Note: the PDK is modified. The flow below ran on ASAP7 with modified .lib files, in which the cells' delays, pin capacitances and power were randomly rescaled. The results are therefore not those of the original ASAP7. The other PDK files (.lef, .gds, wire RC) are unchanged.

`config.mk`:
```
export PLATFORM = asap7
export DESIGN_NAME = exc_ctrl
export DESIGN_NICKNAME = d
export VERILOG_FILES = /design/src/rtl/exc_ctrl_pkg.sv /design/src/rtl/exc_ctrl_int_sync.sv /design/src/rtl/exc_ctrl.sv
export SDC_FILE = /design/constraint.sdc
export NUM_CORES = 1
export LEC_CHECK = 0
export BUFFER_PORTS_ARGS = -buffer_cell BUFx3_ASAP7_75t_R
export CAP_MARGIN = 40
export CORE_AREA = 1.5 1.5 13.4 16
export CORNER = TC
export CTS_BUF_LIST = BUFx8_ASAP7_75t_R
export CTS_CLUSTER_SIZE = 24
export DETAILED_ROUTE_END_ITERATION = 6
export DIE_AREA = 0 0 14.9 17.5
export PLACE_DENSITY = 0.72
export SLEW_MARGIN = 10
export SYNTH_ARGS = -nofsm -noshare
export SYNTH_HDL_FRONTEND = slang
export SYNTH_HIERARCHICAL = 1
export SYNTH_MINIMUM_KEEP_SIZE = 0
export SYNTH_SLANG_ARGS = --single-unit
export TC_NLDM_LIB_FILES = /design/modified/asap7sc7p5t_AO_RVT_TT_nldm_211120.lib /design/modified/asap7sc7p5t_INVBUF_RVT_TT_nldm_220122.lib /design/modified/asap7sc7p5t_OA_RVT_TT_nldm_211120.lib /design/modified/asap7sc7p5t_SIMPLE_RVT_TT_nldm_211120.lib /design/modified/asap7sc7p5t_SEQ_RVT_TT_nldm_220123.lib
export TNS_END_PERCENT = 50
```
`constraint.sdc`:
```
# times in ps, capacitances in fF
create_clock -name clk -period 720 [get_ports clk]
set_input_delay 72 -clock clk [delete_from_list [all_inputs] [get_ports clk]]
set_output_delay 72 -clock clk [all_outputs]
set_load 0.5 [all_outputs]
```
`src/rtl/exc_ctrl_pkg.sv`:
```
// Shared CP0 definitions for the exception controller: register addresses,
// ExcCode values, the exception vector and FSM state encodings.
package exc_ctrl_pkg;

   localparam logic [4:0] CP0_STATUS = 5'd12;
   localparam logic [4:0] CP0_CAUSE  = 5'd13;
   localparam logic [4:0] CP0_EPC    = 5'd14;

   localparam logic [4:0] EXC_INT  = 5'h00;
   localparam logic [4:0] EXC_ADEL = 5'h04;
   localparam logic [4:0] EXC_ADES = 5'h05;
   localparam logic [4:0] EXC_SYS  = 5'h08;
   localparam logic [4:0] EXC_BP   = 5'h09;
   localparam logic [4:0] EXC_RI   = 5'h0A;
   localparam logic [4:0] EXC_OV   = 5'h0C;

   localparam logic [31:0] EXC_VECTOR = 32'hBFC0_0380;

   typedef enum logic {
      ST_RUN   = 1'b0,
      ST_FLUSH = 1'b1
   } state_t;

   // Restart address: a delay-slot instruction restarts at its branch.
   function automatic logic [31:0] epc_of(input logic [31:0] pc, input logic bd);
      return bd ? (pc - 32'd4) : pc;
   endfunction

endpackage

```
`src/rtl/exc_ctrl_int_sync.sv`:
```
// Two-flop synchroniser bringing asynchronous interrupt lines into clk.
module int_sync #(
   parameter int W = 5
) (
   input  logic         clk,
   input  logic         rst,
   input  logic [W-1:0] i_d,
   output logic [W-1:0] o_q
);

   logic [W-1:0] r_meta;
   logic [W-1:0] r_sync;

   // Metastability stage followed by the stable output stage.
   always_ff @(posedge clk or posedge rst) begin
      if (rst) begin
         r_meta <= '0;
         r_sync <= '0;
      end else begin
         r_meta <= i_d;
         r_sync <= r_meta;
      end
   end

   assign o_q = r_sync;

endmodule

```
`src/rtl/exc_ctrl.sv`:
```
// CP0 exception controller: Status/Cause/EPC registers, interrupt/exception/ERET
// acceptance at the MEM stage, and a one-cycle registered pipeline flush.
module exc_ctrl
   import exc_ctrl_pkg::*;
(
   input  logic        clk,
   input  logic        rst,
   input  logic        i_timer_int,
   input  logic [4:0]  i_hw_int,
   input  logic        i_mem_valid,
   input  logic [31:0] i_mem_pc,
   input  logic        i_mem_bd,
   input  logic        i_mem_exc,
   input  logic [4:0]  i_mem_exccode,
   input  logic        i_mem_eret,
   input  logic        i_wen,
   input  logic [4:0]  i_waddr,
   input  logic [31:0] i_wdata,
   input  logic [4:0]  i_raddr,
   output logic [31:0] o_rdata,
   output logic        o_flush,
   output logic [31:0] o_flush_pc,
   output logic        o_exl
);

   logic [7:0]  r_im;
   logic        r_exl;
   logic        r_ie;
   logic [1:0]  r_ip_sw;
   logic        r_bd;
   logic [4:0]  r_exccode;
   logic [31:0] r_epc;
   state_t      r_state;
   logic        r_flush;
   logic [31:0] r_flush_pc;

   logic [4:0]  w_hw_sync;
   logic [7:0]  w_ip;
   logic        w_int_req;
   logic        w_accept;
   logic        w_take_trap;
   logic        w_take_eret;
   logic        w_wr_status;
   logic        w_wr_cause;
   logic        w_wr_epc;

   int_sync #(.W(5)) u_int_sync (
      .clk (clk),
      .rst (rst),
      .i_d (i_hw_int),
      .o_q (w_hw_sync)
   );

   assign w_ip        = {i_timer_int, w_hw_sync, r_ip_sw};
   assign w_int_req   = r_ie & ~r_exl & (|(w_ip & r_im));
   assign w_accept    = (r_state == ST_RUN) & i_mem_valid;
   // Interrupt outranks a synchronous exception, which outranks ERET.
   assign w_take_trap = w_accept & (w_int_req | i_mem_exc);
   assign w_take_eret = w_accept & ~w_take_trap & i_mem_eret;

   assign w_wr_status = i_wen & (i_waddr == CP0_STATUS);
   assign w_wr_cause  = i_wen & (i_waddr == CP0_CAUSE);
   assign w_wr_epc    = i_wen & (i_waddr == CP0_EPC);

   // CP0 register file: MTC0 writes first, accepted events override them.
   always_ff @(posedge clk or posedge rst) begin
      if (rst) begin
         r_im      <= 8'd0;
         r_exl     <= 1'b0;
         r_ie      <= 1'b0;
         r_ip_sw   <= 2'd0;
         r_bd      <= 1'b0;
         r_exccode <= 5'd0;
         r_epc     <= 32'd0;
      end else begin
         if (w_wr_status) begin
            r_im  <= i_wdata[15:8];
            r_exl <= i_wdata[1];
            r_ie  <= i_wdata[0];
         end
         if (w_wr_cause) begin
            r_ip_sw <= i_wdata[9:8];
         end
         if (w_wr_epc) begin
            r_epc <= i_wdata;
         end
         if (w_take_trap) begin
            if (!r_exl) begin
               r_epc <= epc_of(i_mem_pc, i_mem_bd);
               r_bd  <= i_mem_bd;
            end
            r_exccode <= w_int_req ? EXC_INT : i_mem_exccode;
            r_exl     <= 1'b1;
         end else if (w_take_eret) begin
            r_exl <= 1'b0;
         end
      end
   end

   // RUN/FLUSH sequencer with registered flush pulse and redirect target.
   always_ff @(posedge clk or posedge rst) begin
      if (rst) begin
         r_state    <= ST_RUN;
         r_flush    <= 1'b0;
         r_flush_pc <= 32'd0;
      end else begin
         case (r_state)
            ST_RUN: begin
               if (w_take_trap) begin
                  r_state    <= ST_FLUSH;
                  r_flush    <= 1'b1;
                  r_flush_pc <= EXC_VECTOR;
               end else if (w_take_eret) begin
                  r_state    <= ST_FLUSH;
                  r_flush    <= 1'b1;
                  r_flush_pc <= r_epc;
               end else begin
                  r_flush    <= 1'b0;
               end
            end
            ST_FLUSH: begin
               r_state <= ST_RUN;
               r_flush <= 1'b0;
            end
            default: begin
               r_state <= ST_RUN;
               r_flush <= 1'b0;
            end
         endcase
      end
   end

   // MFC0 read mux; reads see pre-edge state with no write bypass.
   always_comb begin
      o_rdata = 32'd0;
      case (i_raddr)
         CP0_STATUS: o_rdata = {16'd0, r_im, 6'd0, r_exl, r_ie};
         CP0_CAUSE:  o_rdata = {r_bd, 15'd0, w_ip, 1'b0, r_exccode, 2'b00};
         CP0_EPC:    o_rdata = r_epc;
         default:    o_rdata = 32'd0;
      endcase
   end

   assign o_flush    = r_flush;
   assign o_flush_pc = r_flush_pc;
   assign o_exl      = r_exl;

endmodule
```
`asap7_excerpts/config.mk`:
```
# From asap7/config.mk (excerpt)
# A value set with ?= is a default, which the design's own settings replace.
export DONT_USE_CELLS          = *x1p*_ASAP7* *xp*_ASAP7*
export DONT_USE_CELLS          += SDF* ICG*
export IO_PLACER_H             ?= M4
export IO_PLACER_V             ?= M5
export PLACE_DENSITY ?= 0.60
export MIN_ROUTING_LAYER       ?= M2
export MIN_CLK_ROUTING_LAYER   ?= M4
export MAX_ROUTING_LAYER       ?= M7
```
`asap7_excerpts/tech.lef`:
```
# From asap7/lef/asap7_tech_1x_201209.lef (excerpt)
LAYER M2
  TYPE ROUTING ;
  DIRECTION HORIZONTAL ;
  WIDTH 0.018 ;
  PITCH 0.045 0.036 ;
END M2
LAYER M3
  TYPE ROUTING ;
  DIRECTION VERTICAL ;
  PITCH 0.036 ;
  WIDTH 0.018 ;
END M3
LAYER M4
  TYPE ROUTING ;
  DIRECTION HORIZONTAL ;
  PITCH 0.048 ;
  WIDTH 0.024 ;
END M4
LAYER M5
  TYPE ROUTING ;
  DIRECTION VERTICAL ;
  PITCH 0.048 ;
  WIDTH 0.024 ;
END M5
LAYER M6
  TYPE ROUTING ;
  DIRECTION HORIZONTAL ;
  PITCH 0.064 ;
  WIDTH 0.032 ;
END M6
LAYER M7
  TYPE ROUTING ;
  DIRECTION VERTICAL ;
  PITCH 0.064 ;
  WIDTH 0.032 ;
  TYPE ROUTING ;
  DIRECTION VERTICAL ;
END M7
# From asap7/lef/asap7sc7p5t_28_R_1x_220121a.lef (excerpt)
SITE asap7sc7p5t
  CLASS CORE ;
  SIZE 0.054 BY 0.270 ;
END asap7sc7p5t
```
`asap7_excerpts/setRC.tcl`:
```
# From asap7/setRC.tcl (excerpt)
# Resistance in kohm and capacitance in fF, per um of wire. Final timing uses extracted values instead.
set_layer_rc -layer M2 -resistance 4.62311E-02 -capacitance 1.84542E-01
set_layer_rc -layer M3 -resistance 3.63251E-02 -capacitance 1.53955E-01
set_layer_rc -layer M4 -resistance 2.03083E-02 -capacitance 1.89434E-01
set_layer_rc -layer M5 -resistance 1.93005E-02 -capacitance 1.71593E-01
set_layer_rc -layer M6 -resistance 1.18619E-02 -capacitance 1.76146E-01
set_layer_rc -layer M7 -resistance 1.25311E-02 -capacitance 1.47030E-01
set_wire_rc -signal -resistance 3.23151E-02 -capacitance 1.73323E-01
set_wire_rc -clock -resistance 5.13971E-02 -capacitance 1.44549E-01
```
`asap7_excerpts/modified/cells.lib`:
```
/* Modified .lib (not the original ASAP7 values) */
/* Excerpt of the modified library that the flow read. Cells: for some kinds of gate, the type with
   the most instances after synthesis (run 1). Some cells of the worst setup path after layout (run
   1) are included. Some of that path's arcs have their delay table, with only the index points near
   the path's slews and loads. Of an arc's conditions, only those that set its delay on the path are
   kept. The other tables are samples, cut to their first index points. Units and nominal
   conditions, the same in each file, are given once. Other cells, attributes and tables are
   omitted. */
/* /design/modified/asap7sc7p5t_AO_RVT_TT_nldm_211120.lib (modified) */
library (asap7sc7p5t_AO_RVT_TT_nldm_211120) {
  delay_model : table_lookup;
  capacitive_load_unit (1,ff);
  leakage_power_unit : "1pW";
  time_unit : "1ps";
  voltage_unit : "1V";
  nom_voltage : 0.7;
  lu_table_template (delay_template_7x7_x1) {
    variable_1 : input_net_transition;
    variable_2 : total_output_net_capacitance;
  }
  cell (AO21x1_ASAP7_75t_R) {
    area : 0.08748;
    leakage_power () {
      value : 103.133;
    }
    pin (Y) {
      direction : output;
      function : "(A1 * A2) + (B)";
    }
    pin (A1) {
      direction : input;
      capacitance : 0.583826;
      rise_capacitance : 0.583826;
      fall_capacitance : 0.574853;
    }
    pin (A2) {
      direction : input;
      capacitance : 0.598521;
      rise_capacitance : 0.598521;
      fall_capacitance : 0.59809;
    }
    pin (B) {
      direction : input;
      capacitance : 0.599274;
      rise_capacitance : 0.592735;
      fall_capacitance : 0.599274;
    }
  }
  cell (AO221x1_ASAP7_75t_R) {
    area : 0.1458;
    pin (Y) {
      direction : output;
      function : "(A1 * A2) + (B1 * B2) + (C)";
      timing () {
        related_pin : "C";
        timing_sense : positive_unate;
        timing_type : combinational;
        when : "(A1 * !A2 * !B1 * !B2)";
        cell_rise (delay_template_7x7_x1) {
          index_1 ("40, 80");
          index_2 ("1.44, 2.88");
          values ( \
            "37.8428, 45.0019", \
            "47.166, 54.385" \
          );
        }
      }
    }
    pin (A1) {
      direction : input;
      capacitance : 0.495506;
      rise_capacitance : 0.488167;
      fall_capacitance : 0.495506;
    }
    pin (A2) {
      direction : input;
      capacitance : 0.459486;
      rise_capacitance : 0.457162;
      fall_capacitance : 0.459486;
    }
    pin (B1) {
      direction : input;
      capacitance : 0.543728;
      rise_capacitance : 0.543527;
      fall_capacitance : 0.543728;
    }
    pin (B2) {
      direction : input;
      capacitance : 0.509202;
      rise_capacitance : 0.509202;
      fall_capacitance : 0.503375;
    }
    pin (C) {
      direction : input;
      capacitance : 0.505741;
      rise_capacitance : 0.499015;
      fall_capacitance : 0.505741;
    }
  }
}
/* /design/modified/asap7sc7p5t_INVBUF_RVT_TT_nldm_220122.lib (modified) */
library (asap7sc7p5t_INVBUF_RVT_TT_nldm_211120) {
  lu_table_template (delay_template_7x7_x1) {
    variable_1 : input_net_transition;
    variable_2 : total_output_net_capacitance;
  }
  cell (BUFx2_ASAP7_75t_R) {
    area : 0.0729;
    leakage_power () {
      value : 100.955;
    }
    pin (Y) {
      direction : output;
      function : "A";
      timing () {
        related_pin : "A";
        timing_sense : positive_unate;
        timing_type : combinational;
        cell_rise (delay_template_7x7_x1) {
          index_1 ("5, 10, 20");
          index_2 ("1.44, 2.88, 5.76");
          values ( \
            "20.0527, 23.9788, 31.0536", \
            "22.1577, 26.0013, 33.2057", \
            "25.983, 29.8525, 36.8961" \
          );
        }
      }
    }
    pin (A) {
      direction : input;
      capacitance : 0.480851;
      rise_capacitance : 0.480851;
      fall_capacitance : 0.480807;
    }
  }
  cell (INVx1_ASAP7_75t_R) {
    area : 0.04374;
    leakage_power () {
      value : 29.1605;
    }
    pin (Y) {
      direction : output;
      function : "!A";
      timing () {
        related_pin : "A";
        timing_sense : negative_unate;
        timing_type : combinational;
        cell_rise (delay_template_7x7_x1) {
          index_1 ("5, 10, 20");
          index_2 ("0.72, 1.44");
          values ( \
            "5.45665, 7.77459", \
            "6.87249, 9.17656", \
            "9.15863, 12.0622" \
          );
        }
      }
    }
    pin (A) {
      direction : input;
      capacitance : 0.657124;
      rise_capacitance : 0.657124;
      fall_capacitance : 0.656826;
    }
  }
}
/* /design/modified/asap7sc7p5t_OA_RVT_TT_nldm_211120.lib (modified) */
library (asap7sc7p5t_OA_RVT_TT_nldm_211120) {
  lu_table_template (delay_template_7x7_x1) {
    variable_1 : input_net_transition;
    variable_2 : total_output_net_capacitance;
  }
  cell (OA21x2_ASAP7_75t_R) {
    area : 0.10206;
    leakage_power () {
      value : 99.5803;
    }
    pin (Y) {
      direction : output;
      function : "(A1 * B) + (A2 * B)";
    }
    pin (A1) {
      direction : input;
      capacitance : 0.471481;
      rise_capacitance : 0.465073;
      fall_capacitance : 0.471481;
    }
    pin (A2) {
      direction : input;
      capacitance : 0.497157;
      rise_capacitance : 0.496335;
      fall_capacitance : 0.497157;
    }
    pin (B) {
      direction : input;
      capacitance : 0.486756;
      rise_capacitance : 0.486756;
      fall_capacitance : 0.480344;
    }
  }
  cell (OAI22x1_ASAP7_75t_R) {
    area : 0.1458;
    pin (Y) {
      direction : output;
      function : "(!A1 * !A2) + (!B1 * !B2)";
      timing () {
        related_pin : "B2";
        timing_sense : negative_unate;
        timing_type : combinational;
        when : "(A1 * A2 * !B1)";
        cell_rise (delay_template_7x7_x1) {
          index_1 ("20, 40");
          index_2 ("1.44, 2.88");
          values ( \
            "27.3443, 35.1089", \
            "35.5135, 44.4015" \
          );
        }
      }
    }
    pin (A1) {
      direction : input;
      capacitance : 0.909729;
      rise_capacitance : 0.896087;
      fall_capacitance : 0.909729;
    }
    pin (A2) {
      direction : input;
      capacitance : 1.02697;
      rise_capacitance : 1.02697;
      fall_capacitance : 1.02535;
    }
    pin (B1) {
      direction : input;
      capacitance : 0.831936;
      rise_capacitance : 0.830509;
      fall_capacitance : 0.831936;
    }
    pin (B2) {
      direction : input;
      capacitance : 0.953522;
      rise_capacitance : 0.953522;
      fall_capacitance : 0.940355;
    }
  }
}
/* /design/modified/asap7sc7p5t_SIMPLE_RVT_TT_nldm_211120.lib (modified) */
library (asap7sc7p5t_SIMPLE_RVT_TT_nldm_211120) {
  lu_table_template (delay_template_7x7_x1) {
    variable_1 : input_net_transition;
    variable_2 : total_output_net_capacitance;
  }
  power_lut_template (power_template_7x7_x1) {
    variable_1 : input_transition_time;
    variable_2 : total_output_net_capacitance;
  }
  cell (AND2x2_ASAP7_75t_R) {
    area : 0.08748;
    leakage_power () {
      value : 166.262;
    }
    pin (Y) {
      direction : output;
      function : "(A * B)";
      timing () {
        related_pin : "A";
        timing_sense : positive_unate;
        timing_type : combinational;
        cell_rise (delay_template_7x7_x1) {
          index_1 ("5, 10, 20");
          index_2 ("1.44, 2.88");
          values ( \
            "17.8557, 21.1482", \
            "18.9687, 22.2513", \
            "21.09, 24.367" \
          );
        }
      }
    }
    pin (A) {
      direction : input;
      capacitance : 0.526825;
      rise_capacitance : 0.526825;
      fall_capacitance : 0.512412;
    }
    pin (B) {
      direction : input;
      capacitance : 0.573691;
      rise_capacitance : 0.573367;
      fall_capacitance : 0.573691;
    }
  }
  cell (NAND2x1_ASAP7_75t_R) {
    area : 0.08748;
    leakage_power () {
      value : 81.1996;
    }
    pin (Y) {
      direction : output;
      function : "(!A) + (!B)";
      timing () {
        related_pin : "A";
        timing_sense : negative_unate;
        timing_type : combinational;
        cell_rise (delay_template_7x7_x1) {
          index_1 ("5, 10, 20");
          index_2 ("0.72, 1.44, 2.88");
          values ( \
            "11.2073, 14.4086, 20.6526", \
            "13.0599, 16.3663, 22.5895", \
            "17.0108, 20.2549, 26.5551" \
          );
        }
      }
      internal_power () {
        related_pin : "B";
        rise_power (power_template_7x7_x1) {
          index_1 ("5, 10, 20");
          index_2 ("0.72, 1.44, 2.88");
          values ( \
            "0.211346, 0.219753, 0.226562", \
            "0.203031, 0.209618, 0.217237", \
            "0.194806, 0.199818, 0.20741" \
          );
        }
      }
    }
    pin (A) {
      direction : input;
      capacitance : 0.871361;
      rise_capacitance : 0.871361;
      fall_capacitance : 0.839494;
    }
    pin (B) {
      direction : input;
      capacitance : 0.871491;
      rise_capacitance : 0.870182;
      fall_capacitance : 0.871491;
    }
  }
  cell (NOR2x1_ASAP7_75t_R) {
    area : 0.08748;
    leakage_power () {
      value : 76.3184;
    }
    pin (Y) {
      direction : output;
      function : "(!A * !B)";
    }
    pin (A) {
      direction : input;
      capacitance : 0.901224;
      rise_capacitance : 0.867369;
      fall_capacitance : 0.901224;
    }
    pin (B) {
      direction : input;
      capacitance : 0.915462;
      rise_capacitance : 0.915462;
      fall_capacitance : 0.913239;
    }
  }
  cell (NOR2x2_ASAP7_75t_R) {
    area : 0.1458;
    pin (Y) {
      direction : output;
      function : "(!A * !B)";
      timing () {
        related_pin : "A";
        timing_sense : negative_unate;
        timing_type : combinational;
        cell_fall (delay_template_7x7_x1) {
          index_1 ("160, 320");
          index_2 ("11.52, 23.04, 46.08");
          values ( \
            "71.7661, 100.021, 143.26", \
            "97.4864, 135.303, 193.861" \
          );
        }
      }
    }
    pin (A) {
      direction : input;
      capacitance : 1.73771;
      rise_capacitance : 1.67638;
      fall_capacitance : 1.73771;
    }
    pin (B) {
      direction : input;
      capacitance : 1.84575;
      rise_capacitance : 1.84575;
      fall_capacitance : 1.83917;
    }
  }
  cell (OR4x1_ASAP7_75t_R) {
    area : 0.10206;
    leakage_power () {
      value : 60.4023;
    }
    pin (Y) {
      direction : output;
      function : "(A) + (B) + (C) + (D)";
      timing () {
        related_pin : "A";
        timing_sense : positive_unate;
        timing_type : combinational;
        cell_rise (delay_template_7x7_x1) {
          index_1 ("5, 10, 20");
          index_2 ("0.72, 1.44");
          values ( \
            "11.472, 14.0779", \
            "12.9127, 15.5062", \
            "15.3904, 17.9854" \
          );
        }
      }
      internal_power () {
        related_pin : "D";
        rise_power (power_template_7x7_x1) {
          index_1 ("5, 10");
          index_2 ("0.72, 1.44");
          values ( \
            "0.0731084, 0.0761163", \
            "0.0707715, 0.0736358" \
          );
        }
      }
    }
    pin (A) {
      direction : input;
      capacitance : 0.470978;
      rise_capacitance : 0.470978;
      fall_capacitance : 0.468073;
    }
    pin (B) {
      direction : input;
      capacitance : 0.435965;
      rise_capacitance : 0.427448;
      fall_capacitance : 0.435965;
    }
    pin (C) {
      direction : input;
      capacitance : 0.432744;
      rise_capacitance : 0.424253;
      fall_capacitance : 0.432744;
    }
    pin (D) {
      direction : input;
      capacitance : 0.448113;
      rise_capacitance : 0.438286;
      fall_capacitance : 0.448113;
    }
  }
  cell (TIEHIx1_ASAP7_75t_R) {
    area : 0.04374;
    leakage_power () {
      value : 0.94698;
    }
    pin (H) {
      direction : output;
      function : "1";
    }
  }
  cell (XNOR2x2_ASAP7_75t_R) {
    area : 0.16038;
    leakage_power () {
      value : 257.825;
    }
    pin (Y) {
      direction : output;
      function : "(A * B) + (!A * !B)";
      timing () {
        related_pin : "A";
        timing_sense : positive_unate;
        timing_type : combinational;
        when : "B";
        cell_rise (delay_template_7x7_x1) {
          index_1 ("5, 10, 20");
          index_2 ("1.44, 2.88, 5.76");
          values ( \
            "27.4832, 32.1214, 40.0867", \
            "28.9323, 33.5699, 41.5367", \
            "31.7538, 36.376, 44.3132" \
          );
        }
      }
    }
    pin (A) {
      direction : input;
      capacitance : 0.924022;
      rise_capacitance : 0.919973;
      fall_capacitance : 0.924022;
    }
    pin (B) {
      direction : input;
      capacitance : 0.893331;
      rise_capacitance : 0.893331;
      fall_capacitance : 0.793982;
    }
  }
}
/* /design/modified/asap7sc7p5t_SEQ_RVT_TT_nldm_220123.lib (modified) */
library (asap7sc7p5t_SEQ_RVT_TT_nldm_220123) {
  lu_table_template (delay_template_7x7) {
    variable_1 : input_net_transition;
    variable_2 : total_output_net_capacitance;
  }
  power_lut_template (passive_power_template_7x1) {
    variable_1 : input_transition_time;
  }
  cell (DFFASRHQNx1_ASAP7_75t_R) {
    area : 0.37908;
    leakage_power () {
      value : 256.814;
    }
    pin (QN) {
      direction : output;
      function : "IQN";
      timing () {
        related_pin : "CLK";
        timing_sense : non_unate;
        timing_type : rising_edge;
        cell_fall (delay_template_7x7) {
          index_1 ("20, 40, 80");
          index_2 ("1.44, 2.88");
          values ( \
            "53.7344, 61.4603", \
            "58.5496, 66.2778", \
            "65.5351, 73.2655" \
          );
        }
      }
    }
    pin (CLK) {
      direction : input;
      capacitance : 0.407351;
      rise_capacitance : 0.407351;
      fall_capacitance : 0.405764;
      internal_power () {
        when : "(!D * !RESETN * !SETN * !QN)";
        rise_power (passive_power_template_7x1) {
          index_1 ("5, 10");
          values ( \
            "0.202931, 0.200722" \
          );
        }
      }
    }
    pin (D) {
      direction : input;
      capacitance : 0.494278;
      rise_capacitance : 0.494278;
      fall_capacitance : 0.491704;
    }
    pin (RESETN) {
      direction : input;
      capacitance : 0.651015;
      rise_capacitance : 0.651015;
      fall_capacitance : 0.648845;
    }
    pin (SETN) {
      direction : input;
      capacitance : 0.949916;
      rise_capacitance : 0.947971;
      fall_capacitance : 0.949916;
    }
    ff (IQN,IQNN) {
      clear : "!SETN";
      clocked_on : "CLK";
      next_state : "!D";
      preset : "!RESETN";
    }
  }
}
```
# results with the modified .lib
Use of the excerpt's cells after synthesis (run 1)
{"lib_cell": "DFFASRHQNx1", "count": 93, "area_um2": 35.254}
{"lib_cell": "NAND2x1", "count": 73, "area_um2": 6.386}
{"lib_cell": "INVx1", "count": 61, "area_um2": 2.668}
{"lib_cell": "OR4x1", "count": 46, "area_um2": 4.695}
{"lib_cell": "OA21x2", "count": 44, "area_um2": 4.491}
{"lib_cell": "NOR2x1", "count": 42, "area_um2": 3.674}
{"lib_cell": "AND2x2", "count": 36, "area_um2": 3.149}
{"lib_cell": "BUFx2", "count": 30, "area_um2": 2.187}
{"lib_cell": "AO21x1", "count": 25, "area_um2": 2.187}
{"lib_cell": "XNOR2x2", "count": 23, "area_um2": 3.689}
{"lib_cell": "OAI22x1", "count": 7, "area_um2": 1.021}
{"lib_cell": "TIEHIx1", "count": 2, "area_um2": 0.087}
{"lib_cell": "AO221x1", "count": 1, "area_um2": 0.146}
{"lib_cell": "NOR2x2", "count": 1, "area_um2": 0.146}
{"lib_cell": "types not in the excerpt (26)", "count": 143, "area_um2": 15.382}
{"lib_cell": "all cells", "count": 627, "area_um2": 85.162}

Slew, load and delay along the final worst setup path (run 1)
With extracted wires. A load is pins plus wire; the timer also models wire resistance, so a delay can differ from the table's value at that load.
{"block": "layout_path_start", "kind": "flip-flop to flip-flop", "launch_clock_arrival_ps": 64.9}
{"lib_cell": "DFFASRHQNx1", "pins": "CLK->QN", "edges": "rise->fall", "wire_delay_in_ps": 0.0, "input_slew_ps": 23.0, "fanout": 3, "load_fF": 2.78, "arc_delay_ps": 61.5, "out_arrival_ps": 126.3}
{"lib_cell": "OAI22x1", "pins": "B2->Y", "edges": "fall->rise", "wire_delay_in_ps": 0.4, "input_slew_ps": 32.2, "fanout": 2, "load_fF": 1.75, "arc_delay_ps": 34.1, "out_arrival_ps": 160.8}
{"lib_cell": "AO221x1", "pins": "C->Y", "edges": "rise->rise", "wire_delay_in_ps": 0.2, "input_slew_ps": 43.0, "fanout": 1, "load_fF": 1.69, "arc_delay_ps": 39.6, "out_arrival_ps": 200.6}
{"lib_cell": "OA31x2", "pins": "A3->Y", "edges": "rise->rise", "wire_delay_in_ps": 0.4, "input_slew_ps": 26.0, "fanout": 37, "load_fF": 23.97, "arc_delay_ps": 103.6, "out_arrival_ps": 304.6}
{"lib_cell": "NOR2x2", "pins": "A->Y", "edges": "rise->fall", "wire_delay_in_ps": 2.0, "input_slew_ps": 164.0, "fanout": 33, "load_fF": 23.57, "arc_delay_ps": 100.2, "out_arrival_ps": 406.8}
{"lib_cell": "OA211x2", "pins": "A2->Y", "edges": "fall->fall", "wire_delay_in_ps": 2.2, "input_slew_ps": 131.3, "fanout": 1, "load_fF": 0.59, "arc_delay_ps": 83.5, "out_arrival_ps": 492.4}
{"block": "layout_path_end", "t_arrival_ps": 492.5, "required_time_ps": 777.0, "setup_slack_ps": 284.5}

# results with the modified .lib
==> results of run 1 <==
power groups by stage:
stage / clock, mW / combinational [mW] / sequential (mW)
finish: 0.103 / 0.182 / 0.214
global route: 0.108 / 0.193 / 0.218
CTS: 0.104 / 0.183 / 0.214
detailed placement: 0 / 0.183 / 0.217
global placement: 0 / 0.180 / 0.217
floorplan: 0 / 0.150 / 0.206
cell type report:
| cell class | instances | area [um^2] | share of cell area |
|---|---|---|---|
| clock inverters | 7 | 0.6269 | 0.006079 |
| flip-flops and latches | 93 | 35.25 | 0.3418 |
| clock buffers | 9 | 1.575 | 0.01527 |
| well taps | 106 | 3.091 | 0.02997 |
| repair buffers | 160 | 14.00 | 0.1357 |
| inverters | 72 | 3.324 | 0.03223 |
| tie cells | 93 | 4.068 | 0.03944 |
| multi-input cells | 398 | 41.20 | 0.3995 |
cell families after synthesis:
| family | synth area share |
|---|---|
| AOI/OAI and AO/OA | 0.1662 |
| buffers and inverters | 0.1012 |
| xor gates and xnor gates | 0.05119 |
| DFF | 0.4140 |
| and+or+nand+nor | 0.2664 |
| other | 0.001027 |
worst max-delay path: stages, from the launching register on:
cell	delay, ps
DFFASRHQNx1	61
OAI22x1	34
AO221x1	40
OA31x2	104
NOR2x2	100
OA211x2	83
layer usage:
layer / global-route usage / share of wire / up-vias
M7: 0 / 0 / -
M6: 0 / 0 / 0
M5: 0.03472 / 0.056 / 2
M4: 0.02734 / 0.10 / 95
M3: 0.1827 / 0.48 / 450
M2: 0.2048 / 0.36 / 3418
M1: - / - / 2399
registers in the layout, summed over array words and instances (netlist names):
register and cells:
u_int_sync/r_meta 5, o_flush_pc 32, u_int_sync/o_q 5, o_exl 1, r_exccode 5, r_ie 1
o_flush 1, r_ip_sw 2, r_epc 32, r_bd 1, r_im 8
stage by stage:
stage | std cells | hold slack (ps) | setup WS (ps) | utilization | total power [mW]
6_report | 938 | 9.080 | 284.5 | 0.6067 | 0.4985
5_1_grt | 938 | 5.006 | 268.0 | 0.6067 | 0.5189
4_1_cts | 938 | 7.567 | 283.2 | 0.6067 | 0.5012
3_5_place_dp | 922 | 40.90 | 278.1 | 0.5937 | 0.3995
3_3_place_gp | 922 | 40.80 | 286.6 | 0.5937 | 0.3964
2_1_floorplan | 718 | 40.57 | 399.7 | - | 0.3567
placed cells by master (no fill, tap or decap), types with 8 or more instances in the layout:
cell type	count
NOR2x1	42
OR5x1	10
XNOR2x2	23
DFFASRHQNx1	93
OR4x1	46
INVx1	60
NAND2x1	73
AO21x1	25
OR2x2	8
BUFx3	160
TIEHIx1	93
AND2x2	36
INVx2	12
OA211x2	26
AO32x1	8
BUFx8	9
OA21x2	44
OR3x1	14
path summary, 6_finish.rpt:
kind	to	slack (ps)
setup / recovery	r_epc[19]$_DFF_PP0_	285
hold / removal	u_int_sync/r_meta[1]$_DFF_PP0_	9
setup reg to reg	r_epc[19]$_DFF_PP0_	285
hold reg to reg	u_int_sync/o_q[3]$_DFF_PP0_	39
max in group asynchronous	r_exccode[2]$_DFFE_PP0P_	554
min in group asynchronous	u_int_sync/o_q[1]$_DFF_PP0_	13
==> flow_summary_export.csv, run 1 <==
group,metric,value,unit
die,rows,53,
clocking,cts_num_sinks,93,
hold_path,hold_path_depth,1,
clocking,htree_levels,3,
grt,first_global_vias,5918,
synth,synth.most_common_cell,"DFFASRHQNx1",
power,p_clk_frac,0.206,
synth,yosys_warnings,33,
placement,place.gp.congestion,0.5654,
power,switching_share,0.3641,
die,initial_core_util,0.5009,
power,internal-power,316.9,uW
timing,skew,4.990,ps
power,p_per_area,4834,nW/um^2
timing,hold_viol_final,0,
layout,antenna_cells,0,
detailed_routing,vias,6364,
detailed_routing,ant_nets,0,
layout,fillers,932,
layout,finish.net_count,919,
clocking,postCtsSetupBuffers,0,
synth,synth_area,85.16,um^2
clocking,cts_resized,0,
synth,yosys.area.top_type,"DFFASRHQNx1",
worst_setup_path,start_kind,"flip-flop",
timing,fin_crit,435.5,ps
detailed_routing,wl_per_cell,2.129,um
timing,tightest_slew,214.4,ps
detailed_routing,viasPerCell,6.785,
power,power.leakage,62.50,nW
die,dieWidth,14.90,um
clocking,clockBufferDepth,2,
synth,async_flop_share,1.000,
detailed_routing,dr.pass1.iters,4,
grt,grt_max_degree,63,
detailed_routing,m2_length,721,um
die,die_h,17.50,um
clocking,cts-buffers-inserted,9,
worst_setup_path,crit_type,"reg -> reg",
power,peakVddDrop,1.410,mV
clocking,clk_pin_slew,23,ps
run_status,status,"finished, final reports clean",
clocking,cts_hold_buf,0,
synth,synthCells,627,
clocking,clock_latency,65,ps
detailed_routing,initialDrtViolationCount,143,
placement,place_area,100.9,um^2
layout,syn_to_final_growth,21.11,%
timing,rsz0062_at_grt,"no",
power,comb_power_share,0.366,
worst_setup_path,endpoint_kind,"flip-flop",
synth,ys_seq_area_frac,0.4140,
placement,io_buffers,157,
worst_setup_path,critPathLaunch,"r_ip_sw[1]$_DFFE_PP0P_",
timing,fmax,2296,MHz
worst_setup_path,reg2reg_from,"r_ip_sw[1]$_DFFE_PP0P_",
detailed_routing,drt_drc_violations_left,0,
die,core_area,170.0,um^2
synth,synth.distinct_cells,40,
hold_path,worstHoldStart,"i_hw_int[1]",
worst_setup_path,required,777,ps
detailed_routing,wl_m3,962,um
run,cap_violations,0,
layout,drive_above_1_share,0.4014,
worst_setup_path,critPathMaxFanout,37,
placement,dpl.hpwl,1596,um
timing,maxSlewViolCount,0,
die,ioPinCount,158,
die,dieArea,260.8,um^2
hold_path,worstHoldPathType,"in -> reg",
synth,yosys-top-cells-area,"DFFASRHQNx1, NAND2x1, OR4x1, OA21x2, XNOR2x2",
grt,overflow,0,
synth,ys_ff_latch,93,
timing,relSlewSlack,0.3300,
worst_setup_path,worstRegToRegCells,5,
layout,design_area,103.1,um^2
power,p_seq_frac,0.429,
synth,synth_ff_type,"DFFASRHQNx1",
timing,finalCritPeriodShare,0.6048,
power,p_switching,181.5,uW
clocking,root_buffer,"BUFx8",
worst_setup_path,cp.arrival,492,ps
synth,synth_area_per_cell,0.1358,um^2
timing,setup_viol,0,
grt,grt_use_total,0.09176,
synth,synthTopCellsByCount,"DFFASRHQNx1, NAND2x1, INVx1, OR4x1, OA21x2",
timing,fin_setup_tns,0,ps
grt,grt_first_pass_wirelength,3109,um
clocking,tritoncts,"done",
synth,yosys.area.top_type_share,0.4140,
detailed_routing,drt_wl_total,1997,um
detailed_routing,wl_m4,200,um
Note: power is estimated with default switching activity, not from simulation.
==> run 2: changes to the inputs <==
Clock period 720 ps to 430 ps, I/O delays scaled along.
# results with the modified .lib
==> flow_summary_export.csv, run 2 (synthesized netlist as in run 1, its figures left out) <==
group,metric,value,unit
power,p_per_area,8068,nW/um^2
layout,design_area,104.4,um^2
worst_setup_path,crit_type,"reg -> reg",
grt,first_global_vias,6134,
grt,grt_first_pass_wirelength,3150,um
worst_setup_path,path_cells,"OAI22x1 -> AO221x1 -> OA31x2 -> NOR2x2 -> OA31x2",
timing,skew,4.394,ps
detailed_routing,drt_drc_violations_left,0,
placement,place.gp.congestion,0.5617,
layout,final_common_cell,"BUFx3",
detailed_routing,viasPerCell,6.784,
die,ioPinCount,158,
power,power.leakage,63.82,nW
detailed_routing,ant_nets,0,
timing,holdWs,5.756,ps
worst_setup_path,max_stage_delay,75,ps
timing,rsz0062_at_grt,"no",
layout,finish.net_count,934,
worst_setup_path,start_kind,"flip-flop",
clocking,root_buffer,"BUFx8",
detailed_routing,drt_wl_total,2046,um
clocking,cts_num_sinks,93,
grt,grt_max_degree,56,
die,rows,53,
layout,drive_above_1_share,0.4113,
worst_setup_path,critPathLaunch,"r_im[0]$_DFFE_PP0P_",
worst_setup_path,crit_top_cell,"OA31x2",
clocking,cts-buffers-inserted,9,
timing,fmax,2707,MHz
worst_setup_path,cp.arrival,416,ps
clocking,postCtsSetupBuffers,0,
grt,overflow,0,
layout,layout_common_cells,"BUFx3, DFFASRHQNx1, TIEHIx1",
detailed_routing,m2_length,737,um
timing,tightest_slew,204.4,ps
run_status,status,"finished, final reports clean",
die,initial_core_util,0.5009,
detailed_routing,vias,6458,
die,die_h,17.50,um
layout,syn_to_final_growth,22.58,%
worst_setup_path,worstRegToRegCells,5,
placement,io_buffers,157,
detailed_routing,wl_m3,968,um
timing,maxSlewViolCount,0,
timing,finalCritPeriodShare,0.8590,
worst_setup_path,path_delay_family,"compound AO/OA/AOI/OAI gates",
clocking,clk_pin_slew,21,ps
timing,setup_viol,0,
placement,place_area,101.4,um^2
worst_setup_path,endpoint_kind,"flip-flop",
detailed_routing,wl_per_cell,2.149,um
worst_setup_path,r2r-end,"r_epc[31]$_DFF_PP0_",
power,peakVddDrop,2.390,mV
worst_setup_path,required,477,ps
timing,hold_viol_final,0,
worst_setup_path,reg2reg_slack,61,ps
layout,antenna_cells,0,
worst_setup_path,path_buf_inv,0,
placement,dpl.hpwl,1628,um
worst_setup_path,cp_num_cells,5,
detailed_routing,dr.pass1.iters,4,
die,dieWidth,14.90,um
grt,grt_use_total,0.09396,
clocking,clock_latency,64,ps
timing,fin_setup_tns,0,ps
worst_setup_path,reg2reg_from,"r_im[0]$_DFFE_PP0P_",
clocking,clockBufferDepth,2,
worst_setup_path,critPathMaxFanout,33,
clocking,tritoncts,"done",
worst_setup_path,endpoint,"r_epc[31]$_DFF_PP0_",
detailed_routing,initialDrtViolationCount,157,
run,cap_violations,0,
die,core_area,170.0,um^2
worst_setup_path,slowest_stage,"OA31x2",
detailed_routing,wl_m4,207,um
hold_path,worstHoldPathType,"in -> async",
timing,fin_crit,369.4,ps
die,dieArea,260.8,um^2
timing,relSlewSlack,0.3612,
clocking,htree_levels,3,
run 2: timing repair:
action                                 4_1_cts  5_1_grt
endpoints found under the hold margin       15        5
gates resized for setup                      0        0
hold buffers                                 6        5
run 2: stage by stage:
stage	setup WS, ps	utilization	instances	total power [mW]
final	60.64	0.6141	952	0.8422
after floorplan	137.5	-	718	0.5973
after global routing	47.00	0.6141	952	0.8765
after CTS	61.01	0.6119	947	0.8437
after detailed placement	59.03	0.5965	926	0.6723
after global placement	66.22	0.5965	926	0.6663
run 2: layout make-up:
cell class | instances | area (um^2)
inverters | 72 | 3.324
multi-input cells | 398 | 41.20
tie cells | 93 | 4.068
clock buffers | 11 | 1.925
clock inverters | 4 | 0.2624
repair buffers | 175 | 15.27
fillers | 973 | 65.61
flip-flops and latches | 93 | 35.25
well taps | 106 | 3.091
run 2: power by group:
group | leakage, nW | total (mW) | switching (mW) | internal, mW
registers | 15.1 | 0.360 | 0.0841 | 0.276
clock network | 2.09 | 0.173 | 0.0809 | 0.0921
logic | 46.6 | 0.310 | 0.134 | 0.176
total | 63.8 | 0.842 | 0.299 | 0.544
run 2: per-layer routing:
layer,track usage,part of all wire,up-vias
M2,0.2047,0.36,3460
M3,0.1869,0.47,464
M5,0.04352,0.065,2
M4,0.02556,0.10,104
M7,0,0,-
M1,-,-,2428
M6,0,0,0
run 2: how the worst min path moves through the flow:
stage                                   startpoint                        endpoint  slack (ps)  depth (start not counted)
finish                                         rst  u_int_sync/r_meta[1]$_DFF_PP0_           6                          3
global route                                   rst  u_int_sync/r_meta[1]$_DFF_PP0_           4                          3
CTS                                    i_hw_int[4]  u_int_sync/r_meta[4]$_DFF_PP0_         0.7                          2
detailed placement  u_int_sync/r_meta[4]$_DFF_PP0_     u_int_sync/o_q[4]$_DFF_PP0_          41                          1
global placement    u_int_sync/r_meta[4]$_DFF_PP0_     u_int_sync/o_q[4]$_DFF_PP0_          41                          1
floorplan                                      rst     u_int_sync/o_q[0]$_DFF_PP0_          32                          1
run 2: worst reg2reg max path, delay by kind of cell, from the launching register on:
kind,cells,stage delay (ps)
DFF,1,61
and+or+nand+nor,1,74
AOI/OAI and AO/OA,4,218
==> run 3: changes to the inputs <==
Settings changed: CORE_AREA 1.5 1.5 13.4 16 to 1.5 1.5 14.2 16.9, DIE_AREA 0 0 14.9 17.5 to 0 0 15.7 18.4, PLACE_DENSITY 0.72 to 0.65.
# results with the modified .lib
==> flow_summary_export.csv, run 3 (synthesized netlist as in run 1, its figures left out) <==
group,metric,value,unit
layout,antenna_cells,0,
timing,fin_setup_tns,0,ps
detailed_routing,ant_nets,0,
grt,grt_first_pass_wirelength,3267,um
clocking,htree_levels,3,
clocking,cts_resized,0,
grt,first_global_vias,6128,
run,cap_violations,0,
detailed_routing,drt_wl_total,2143,um
timing,fin_crit,368.8,ps
timing,setup_viol,0,
timing,maxSlewViolCount,0,
detailed_routing,dr.pass1.iters,3,
layout,finish.net_count,935,
timing,finalCritPeriodShare,0.8576,
clocking,clk_pin_slew,21,ps
layout,layout_common_cells,"BUFx3, DFFASRHQNx1, TIEHIx1",
layout,drive_above_1_share,0.4127,
worst_setup_path,slowest_stage,"OA31x2",
power,p_switching,300.7,uW
worst_setup_path,reg2reg_from,"r_im[0]$_DFFE_PP0P_",
run_status,status,"finished, final reports clean",
worst_setup_path,endpoint,"r_epc[31]$_DFF_PP0_",
timing,fmax,2712,MHz
clocking,postCtsSetupBuffers,0,
timing,relSlewSlack,0.3138,
detailed_routing,viasPerCell,6.805,
worst_setup_path,r2r-end,"r_epc[31]$_DFF_PP0_",
grt,grt_use_total,0.08853,
worst_setup_path,max_stage_delay,76,ps
layout,syn_to_final_growth,23.01,%
power,switching_share,0.3554,
die,dieArea,288.9,um^2
worst_setup_path,required,478,ps
power,p_clk_frac,0.212,
power,internal-power,545.3,uW
hold_path,worstHoldPathType,"in -> async",
timing,hold_viol_final,0,
timing,tightest_slew,219.6,ps
worst_setup_path,crit_top_cell,"OA31x2",
clocking,cts_num_sinks,93,
layout,multi_input_area,41.20,um^2
timing,skew,3.986,ps
layout,fillers,1082,
placement,dpl.hpwl,1686,um
worst_setup_path,start_kind,"flip-flop",
die,dieWidth,15.70,um
layout,regArea,35.25,um^2
layout,final_common_cell,"BUFx3",
die,ioPinCount,158,
worst_setup_path,cp.arrival,417,ps
layout,final_util,0.5483,
timing,holdWs,5.705,ps
worst_setup_path,endpoint_kind,"flip-flop",
detailed_routing,wl_per_cell,2.232,um
clocking,clock_latency,65,ps
clocking,cts-buffers-inserted,9,
worst_setup_path,reg2reg_slack,61,ps
power,power.leakage,64.00,nW
placement,io_buffers,157,
clocking,clockBufferDepth,2,
clocking,tritoncts,"done",
worst_setup_path,crit_type,"reg -> reg",
die,rows,56,
power,peakVddDrop,2.384,mV
power,p_per_area,8076,nW/um^2
worst_setup_path,worstRegToRegCells,5,
placement,place.gp.congestion,0.5558,
worst_setup_path,critPathMaxFanout,33,
worst_setup_path,path_cells,"OAI22x1 -> AO221x1 -> OA31x2 -> NOR2x2 -> OA31x2",
power,p_seq_frac,0.421,
grt,grt_max_degree,61,
timing,rsz0062_at_grt,"no",
die,initial_core_util,0.4457,
clocking,root_buffer,"BUFx8",
detailed_routing,initialDrtViolationCount,97,
grt,overflow,0,
die,die_h,18.40,um
detailed_routing,drt_drc_violations_left,0,
power,comb_power_share,0.367,
die,core_area,191.1,um^2
worst_setup_path,critPathLaunch,"r_im[0]$_DFFE_PP0P_",
detailed_routing,vias,6533,
==> run 3: cell count changes in the layout (fill, tap and decap cells not counted), sizes merged <==
cell	previous run	this run
INV	76	77
BUF	186	187
==> run 3: worst min path at each step <==
stage	from	end	slack [ps]
2_1_floorplan	rst	u_int_sync/o_q[0]$_DFF_PP0_	32
3_3_place_gp	u_int_sync/r_meta[4]$_DFF_PP0_	u_int_sync/o_q[4]$_DFF_PP0_	41
3_5_place_dp	u_int_sync/r_meta[2]$_DFF_PP0_	u_int_sync/o_q[2]$_DFF_PP0_	41
4_1_cts	i_hw_int[0]	u_int_sync/r_meta[0]$_DFF_PP0_	0.09
5_1_grt	rst	u_int_sync/r_meta[1]$_DFF_PP0_	4
6_report	rst	u_int_sync/r_meta[1]$_DFF_PP0_	6
==> run 3: final cells by class <==
cell class              instances  share of cell area
well taps                     112             0.03118
clock buffers                  11             0.01837
repair buffers                176              0.1466
tie cells                      93             0.03883
multi-input cells             398              0.3933
inverters                      72             0.03173
flip-flops and latches         93              0.3365
clock inverters                 5            0.003479
==> run 3: metal layers <==
| layer | up-vias | track usage | wire (um) |
|---|---|---|---|
| M7 | - | 0 | 0 |
| M6 | 0 | 0 | 0 |
| M5 | 0 | 0.03885 | 119 |
| M4 | 104 | 0.02550 | 189 |
| M3 | 396 | 0.1755 | 1038 |
| M2 | 3603 | 0.1944 | 795 |
| M1 | 2430 | - | - |
==> run 3: per-stage QoR <==
step,total power [mW],std cells,worst slack [ps],area [um^2]
global route,0.8808,960,49.81,104.8
finish,0.8460,960,61.23,104.8
CTS,0.8503,959,67.15,104.7
global placement,0.6666,933,71.50,101.7
floorplan,0.5973,718,137.5,89.14
detailed placement,0.6714,933,68.00,101.7
==> run 3: what timing repair did <==
item | CTS | global route
hold endpoints to repair | 15 | 1
hold buffers | 10 | 1
setup endpoints to repair | 0 | 0
==> run 3: power groups by stage <==
stage	Sequential, mW	Clock, mW	Combinational (mW)
global placement	0.361	0	0.305
finish	0.356	0.179	0.310
detailed placement	0.362	0	0.309
CTS	0.357	0.181	0.312
global route	0.363	0.188	0.330
floorplan	0.346	0	0.252
==> run 3: worst max-delay path: cells and delay by family (launching register included) <==
kind               cells  cell delay [ps]
AOI/OAI and AO/OA      4              212
DFF                    1               61
and+or+nand+nor        1               71
